===== src/rtl/rf_wb_scheduler.sv =====
// rf_wb_scheduler: round-robin writeback arbiter onto the register-file write port with pending-write scoreboard
module rf_wb_scheduler #(
  parameter int DATA_W       = 32,
  parameter int NUM_SRC      = 3,
  parameter bit ZERO_DISCARD = 1
) (
  input  logic                      clk,
  input  logic                      rst,
  input  logic [NUM_SRC-1:0]        wb_valid,
  input  logic [NUM_SRC*5-1:0]      wb_dst,
  input  logic [NUM_SRC*DATA_W-1:0] wb_data,
  output logic [NUM_SRC-1:0]        wb_ready,
  output logic                      rf_we,
  output logic [4:0]                rf_dst,
  output logic [DATA_W-1:0]         rf_wdata,
  input  logic                      iss_valid,
  input  logic [4:0]                iss_dst,
  output logic                      iss_ready,
  input  logic [4:0]                chk_src1,
  input  logic [4:0]                chk_src2,
  output logic                      busy1,
  output logic                      busy2,
  input  logic                      flush,
  output logic                      orphan_err
);
  localparam int PW = $clog2(NUM_SRC);
  logic [PW-1:0] rr_ptr, win;
  logic [31:0] pending, forgive, clr, set;
  logic [4:0] w_dst;
  logic [DATA_W-1:0] w_data;
  logic xfer, w_zero, iss_zero;
  always_comb begin
    int j;
    j = 0;
    wb_ready = '0;
    win = '0;
    for (int k = 0; k < NUM_SRC; k++) begin
      j = (int'(rr_ptr) + k) % NUM_SRC;
      if (wb_valid[j] && wb_ready == '0) begin
        wb_ready[j] = 1'b1;
        win = PW'(j);
      end
    end
  end
  assign xfer      = |wb_ready;
  assign w_dst     = wb_dst[5*win +: 5];
  assign w_data    = wb_data[DATA_W*win +: DATA_W];
  assign w_zero    = ZERO_DISCARD && w_dst == 5'd0;
  assign iss_zero  = ZERO_DISCARD && iss_dst == 5'd0;
  assign iss_ready = iss_valid & ~flush & (iss_zero | ~pending[iss_dst]);
  assign busy1     = pending[chk_src1];
  assign busy2     = pending[chk_src2];
  assign clr       = rf_we ? 32'd1 << rf_dst : '0;
  assign set       = (iss_ready && !iss_zero) ? 32'd1 << iss_dst : '0;
  // forgive remembers reservations dropped by flush so their late commits are not orphans
  always_ff @(posedge clk) begin
    if (!rst) begin
      rf_we      <= 1'b0;
      rf_dst     <= '0;
      rf_wdata   <= '0;
      pending    <= '0;
      forgive    <= '0;
      rr_ptr     <= '0;
      orphan_err <= 1'b0;
    end else begin
      rf_we <= xfer & ~w_zero;
      if (xfer && !w_zero) begin
        rf_dst   <= w_dst;
        rf_wdata <= w_data;
      end
      if (xfer) rr_ptr <= (win == PW'(NUM_SRC-1)) ? '0 : win + 1'b1;
      pending <= flush ? '0 : (pending & ~clr) | set;
      forgive <= (forgive | (flush ? pending : '0)) & ~clr;
      if (rf_we && !pending[rf_dst] && !forgive[rf_dst]) orphan_err <= 1'b1;
    end
  end
endmodule


===== config.mk =====
export PLATFORM = asap7
export DESIGN_NAME = rf_wb_scheduler
export DESIGN_NICKNAME = d
export VERILOG_FILES = /design/src/rtl/rf_wb_scheduler.sv
export SDC_FILE = /design/constraint.sdc
export NUM_CORES = 1
export LEC_CHECK = 0
export BUFFER_PORTS_ARGS = -buffer_cell BUFx2_ASAP7_75t_R
export CELL_PAD_IN_SITES_DETAIL_PLACEMENT = 0
export CELL_PAD_IN_SITES_GLOBAL_PLACEMENT = 1
export CORE_UTILIZATION = 46
export CORNER = TC
export CTS_BUF_LIST = BUFx4_ASAP7_75t_R BUFx8_ASAP7_75t_R BUFx16f_ASAP7_75t_R
export CTS_CLUSTER_DIAMETER = 50
export DETAILED_ROUTE_END_ITERATION = 7
export HOLD_SLACK_MARGIN = 12.0
export PLACE_DENSITY_LB_ADDON = 0.1
export SYNTH_ARGS = -nofsm -noshare
export SYNTH_HDL_FRONTEND = slang
export SYNTH_SLANG_ARGS = --single-unit
export TNS_END_PERCENT = 10

===== constraint.sdc =====
# times in ps, capacitances in fF
create_clock -name clk -period 960 [get_ports clk]
set_input_delay 48 -clock clk [delete_from_list [all_inputs] [get_ports clk]]
set_output_delay 48 -clock clk [all_outputs]
set_load 2 [all_outputs]

==> results of run 1 <==
[cell usage in the layout, fill, tap and decap left out, types with 2 or more instances in the layout]
master,instances
AND5x1,2
AO32x2,27
OA211x2,67
OR3x1,59
NOR2x1,19
AO22x1,11
OA21x2,27
OR4x1,3
AND4x1,5
AOI21x1,8
OA31x2,2
DFFHQNx1,105
BUFx2,177
BUFx16f,3
AOI211x1,2
OAI21x1,36
AO33x2,4
AND3x1,44
NAND2x1,57
AO32x1,32
AND5x2,2
BUFx4,10
AO21x1,48
OR2x2,35
AND2x2,90
INVx1,88
INVx2,5
[power breakdown]
group          switching, mW  internal [mW]  total (mW)
registers            0.00443          0.137       0.141
clock network         0.0454         0.0415      0.0869
logic                 0.0425         0.0422      0.0848
[cell type report]
type / instances / area, sq um / share of cell area
multi-input cells: 585 / 58.9 / 0.525
clock buffers: 13 / 1.98 / 0.0177
clock inverters: 2 / 0.437 / 0.00390
inverters: 94 / 4.21 / 0.0375
repair buffers: 178 / 13.0 / 0.116
well taps: 106 / 3.09 / 0.0275
flip-flops and latches: 105 / 30.6 / 0.273
[state kept, by name, indices dropped and copies added (netlist names)]
signal,cells
forgive,32
pending,32
rf_wdata,32
rf_dst,5
rr_ptr,2
orphan_err,1
rf_we,1
[cells by family after synthesis]
group	after synthesis	synth area share
AND/OR/NAND/NOR	318	0.289
buffers and inverters	153	0.0904
AO/OA/AOI/OAI	267	0.309
flip-flops	105	0.311
[layer usage]
metal,up-vias,share of wire,global-route usage
M1,3253,-,-
M2,4383,0.36,0.242
M3,513,0.48,0.225
M4,91,0.13,0.0609
M5,0,0.032,0.0310
M6,0,0,0
M7,-,0,0
[metrics by stage]
stage / hold WS, ps / cell area (sq um)
finish: 17.9 / 112
global route: 13.0 / 112
CTS: 14.1 / 112
detailed placement: 63.5 / 110
global placement: 63.2 / 110
floorplan: 61.2 / 98.4
[worst max path at each step]
stage	start	to	slack (ps)	depth (start not counted)
final	rr_ptr[0]	rf_wdata[27]	383	8
after global routing	rr_ptr[0]	rf_wdata[11]	360	8
after CTS	rr_ptr[0]	rf_wdata[19]	406	8
after detailed placement	rr_ptr[0]	rf_wdata[25]	408	8
after global placement	rr_ptr[0]	rf_wdata[22]	410	8
after floorplan	rr_ptr[0]	rf_wdata[24]	584	10
[worst max-delay path: cells and delay by family (launching register included)]
kind | cells | cell delay (ps)
flops | 1 | 80
buf+inv | 2 | 106
compound gates | 4 | 241
simple gates | 2 | 95
==> flow_metrics.tcl, run 1 <==
set metrics [dict create \
    crit_chain "INVx2, OR3x2, OA21x2, INVx2, AO32x2, AND5x2, OA21x2, AO32x2" \
    finalSetupViolCount 0 \
    die_h_um 16.6 \
    pin_count 178 \
    row_count 53 \
    firstDrtPassIters 6 \
    h-tree-depth 3 \
    grt.total_usage 0.114 \
    hpwl_um 2050 \
    cts_root_buf "BUFx4" \
    post-cts-setup-buffer-count 0 \
    m2_length_um 953 \
    synthArstFlopShare 0 \
    cts_tree "built" \
    post_drt_wl_per_cell_um 2.43 \
    synthesis.area_sq_um 98.4 \
    avgSynthCellArea_sq_um 0.117 \
    skew_ps 6.45 \
    yosysMostFrequentCell "DFFHQNx1" \
    fin_cells 1083 \
    grt_max_degree 43 \
    cp-end-kind "register" \
    cts_hold_buf 0 \
    holdPathStages 3 \
    cp.required_ps 1015 \
    slew_violations 0 \
    finalHoldViolCount 0 \
    clk_latency_ps 69 \
    synthToLayoutAreaGrowth_pct 14.0 \
    synth_seq_cells 105 \
    p_leak_nw 100 \
    fmax_mhz 1730 \
    synth_cell_types 33 \
    rsz0062_at_grt "false" \
    core_area_sq_um 209 \
    fin_crit_ps 577 \
    wl_um 2630 \
    postRouteAntennaNets 0 \
    synth_nets 976 \
    synth_largest_area_cell "DFFHQNx1" \
    clockBufferDepth 2 \
    total_power_mw 0.313 \
    holdPathEnd "rr_ptr[0]" \
    synth_area_leaders "DFFHQNx1, AND2x2, OA211x2, OR3x1, NAND2x1" \
    start_util 0.472 \
    synthTopCellsByCount "DFFHQNx1, AND2x2, INVx1, OA211x2, OR3x1" \
    r2r_end "rf_wdata[27]" \
    start_kind "register" \
    slowest_delay_ps 90 \
    synthFlopType "DFFHQNx1" \
    post-route-util 0.538 \
    critPathMaxFanout 38 \
    wl_m4_um 338 \
    crit_slowest_cell "INVx2" \
    fill_cells 1249 \
    status "complete, no violations" \
    ys.warnings.count 1 \
    cts_resized 0 \
    cts_buffers 9 \
    r2r_slack_ps 383 \
    die-area_sq_um 276 \
    clkTransAtPathRegs_ps 30 \
    period_share 0.601 \
    antenna_cells 0 \
    reg2reg_depth 8 \
    num_vias 8240 \
    relSlewSlack 0.312 \
    tightest_slew_ps 220 \
    yosysSeqAreaShare 0.311 \
    grt_pass1_wl_um 4050 \
    gp_congestion 0.605 \
    post-route-drc-count 0 \
    max-cap-violations 0 \
    routed-wl-m3_um 1250 \
    overflow 0 \
    worst-setup-path-type "reg -> reg" \
    cts.sinks 105 \
    peakVddDrop_uv 943 \
    crit-reg2reg-launch "rr_ptr[0]" \
    dp.cells 1068 \
    worst_slack_ps 383 \
    num-nets-final 1106 \
    hold_class "in -> reg" \
    synth_top_area_frac 0.311 \
    die-width_um 16.6 \
    drive_gt1_frac 0.466 \
    vias_per_cell 7.61 \
    portBuffers 177 \
    synth_cells 843 \
    place_ws_ps 408 \
    drtIter0Drc 235 \
    grt_pass1_vias 7699 \
    arrival_ps 632 \
    powerDensity_nw_per_um2 2790 \
    final.setup.tns_ps 0 \
    min_from "wb_valid[2]" \
]
Note: power is estimated with default switching activity, not from simulation.
==> run 2, diff against run 1 <==
--- a/config.mk
+++ b/config.mk
@@ -8,7 +8,7 @@
 export BUFFER_PORTS_ARGS = -buffer_cell BUFx2_ASAP7_75t_R
 export CELL_PAD_IN_SITES_DETAIL_PLACEMENT = 0
 export CELL_PAD_IN_SITES_GLOBAL_PLACEMENT = 1
-export CORE_UTILIZATION = 46
+export CORE_UTILIZATION = 42
 export CORNER = TC
 export CTS_BUF_LIST = BUFx4_ASAP7_75t_R BUFx8_ASAP7_75t_R BUFx16f_ASAP7_75t_R
 export CTS_CLUSTER_DIAMETER = 50
==> constraint.sdc (replaced) <==
# times in ps, capacitances in fF
create_clock -name clk -period 555 [get_ports clk]
set_input_delay 27.75 -clock clk [delete_from_list [all_inputs] [get_ports clk]]
set_output_delay 27.75 -clock clk [all_outputs]
set_load 2 [all_outputs]
==> flow_metrics.tcl, run 2 (same netlist as run 1, synthesis figures left out) <==
set metrics [dict create \
    max-cap-violations 0 \
    num_vias 8405 \
    overflow 0 \
    p_leak_nw 103 \
    finalSetupViolCount 0 \
    holdPathStages 4 \
    pin_count 178 \
    slowest_delay_ps 80 \
    layout_common_cells "BUFx2, DFFHQNx1, AND2x2" \
    dp.cells 1079 \
    cp-startpoint "rr_ptr[0]" \
    slew_violations 0 \
    start_kind "register" \
    final_common_cell "BUFx2" \
    powerDensity_nw_per_um2 4510 \
    fin_hold_ws_ps 15.8 \
    gp_congestion 0.590 \
    cts.sinks 105 \
    status "complete, no violations" \
    cp-end-kind "register" \
    skew_ps 5.06 \
    h-tree-depth 3 \
    grt_pass1_wl_um 4060 \
    grt_pass1_vias 7774 \
    grt_max_degree 43 \
    crit-reg2reg-launch "rr_ptr[0]" \
    firstDrtPassIters 4 \
    min_from "wb_valid[0]" \
    hold_class "in -> reg" \
    drtIter0Drc 154 \
    vias_per_cell 7.44 \
    clockBufferDepth 2 \
    worst-setup-path-type "reg -> reg" \
    cts_buffers 9 \
    arrival_ps 494 \
    post_drt_wl_per_cell_um 2.36 \
    hpwl_um 2030 \
    path_delay_family "compound AO/OA/AOI/OAI gates" \
    num-nets-final 1148 \
    postRouteAntennaNets 0 \
    finalHoldViolCount 0 \
    row_count 56 \
    tightest_slew_ps 157 \
    clk_latency_ps 67 \
    cp.required_ps 609 \
    reg2reg_depth 8 \
    critPathMaxFanout 35 \
    core_area_sq_um 230 \
    final.setup.tns_ps 0 \
    fin_crit_ps 440 \
    fmax_mhz 2270 \
    start_util 0.427 \
    clkTransAtPathRegs_ps 28 \
    reg_top3 "forgive: 32 flops, pending: 32 flops, rf_wdata: 32 flops" \
    cts_tree "built" \
    grt.total_usage 0.106 \
    wl_um 2660 \
    cp.depth 8 \
    portBuffers 177 \
    die_h_um 17.3 \
    die-area_sq_um 300 \
    crit_slowest_cell "DFFHQNx1" \
    rsz0062_at_grt "false" \
    post-route-drc-count 0 \
    fin_cells 1130 \
    crit_chain "INVx2, OR3x2, OA21x2, INVx2, AO32x1, AND5x2, OA21x2, AO32x2" \
    drive_gt1_frac 0.487 \
    die-width_um 17.3 \
    synthToLayoutAreaGrowth_pct 16.6 \
    cts_root_buf "BUFx4" \
    cp_num_buf_inv 2 \
    antenna_cells 0 \
    relSlewSlack 0.508 \
    peakVddDrop_uv 1370 \
    period_share 0.793 \
]
run 2: changes by cell type in the layout (fill, tap and decap cells not counted):
cell | before | now
CKINVDCx5p33 | 1 | 0
BUFx16f | 3 | 1
INVx6 | 1 | 0
BUFx3 | 1 | 6
BUFx2 | 177 | 214
INVx3 | 1 | 3
BUFx4 | 10 | 11
run 2: what timing repair did:
item / in CTS / in global routing
resized for setup: 0 / 0
setup buffers: 0 / 0
hold buffers: 37 / 0
hold endpoints to repair: 36 / 0
run 2: final cells by class:
cell class / instances / area [sq um]
clock buffers: 12 / 1.44
repair buffers: 220 / 16.1
multi-input cells: 585 / 58.9
clock inverters: 2 / 0.146
fillers: 1328 / 116
flip-flops and latches: 105 / 30.6
inverters: 94 / 4.21
well taps: 112 / 3.27
run 2: worst paths after layout:
kind | endpoint | slack (ps)
max | rf_wdata[9] | 115
min | rr_ptr[1] | 16
max reg2reg | rf_wdata[9] | 115
min reg2reg | rf_wdata[31] | 63
run 2: metrics by stage:
stage	utilization	cell area [sq um]	setup WS, ps	power (mW)
floorplan	-	98.4	179	0.362
global placement	0.480	110	118	0.402
detailed placement	0.480	110	119	0.402
CTS	0.498	115	121	0.520
global route	0.498	115	99.2	0.534
finish	0.498	115	115	0.517
run 2: worst register-to-register path, delay by kind of cell (launching register included):
family	cells	stage delay, ps
AOI/OAI and AO/OA	4	205
and+or+nand+nor	2	98
DFF	1	80
buffers and inverters	2	46
run 2: report_power, final:
part           internal (mW)  total, mW  switching, mW
clock                 0.0494      0.121         0.0719
sequential             0.236      0.243        0.00670
combinational         0.0767      0.153         0.0757
total                  0.362      0.517          0.154
run 2: metal layers:
metal / GRT usage / routed length [um] / share of wire
M7: 0 / 0 / 0
M4: 0.0385 / 253 / 0.095
M3: 0.216 / 1290 / 0.48
M6: 0 / 0 / 0
M5: 0.0272 / 87 / 0.033
M2: 0.234 / 1030 / 0.39
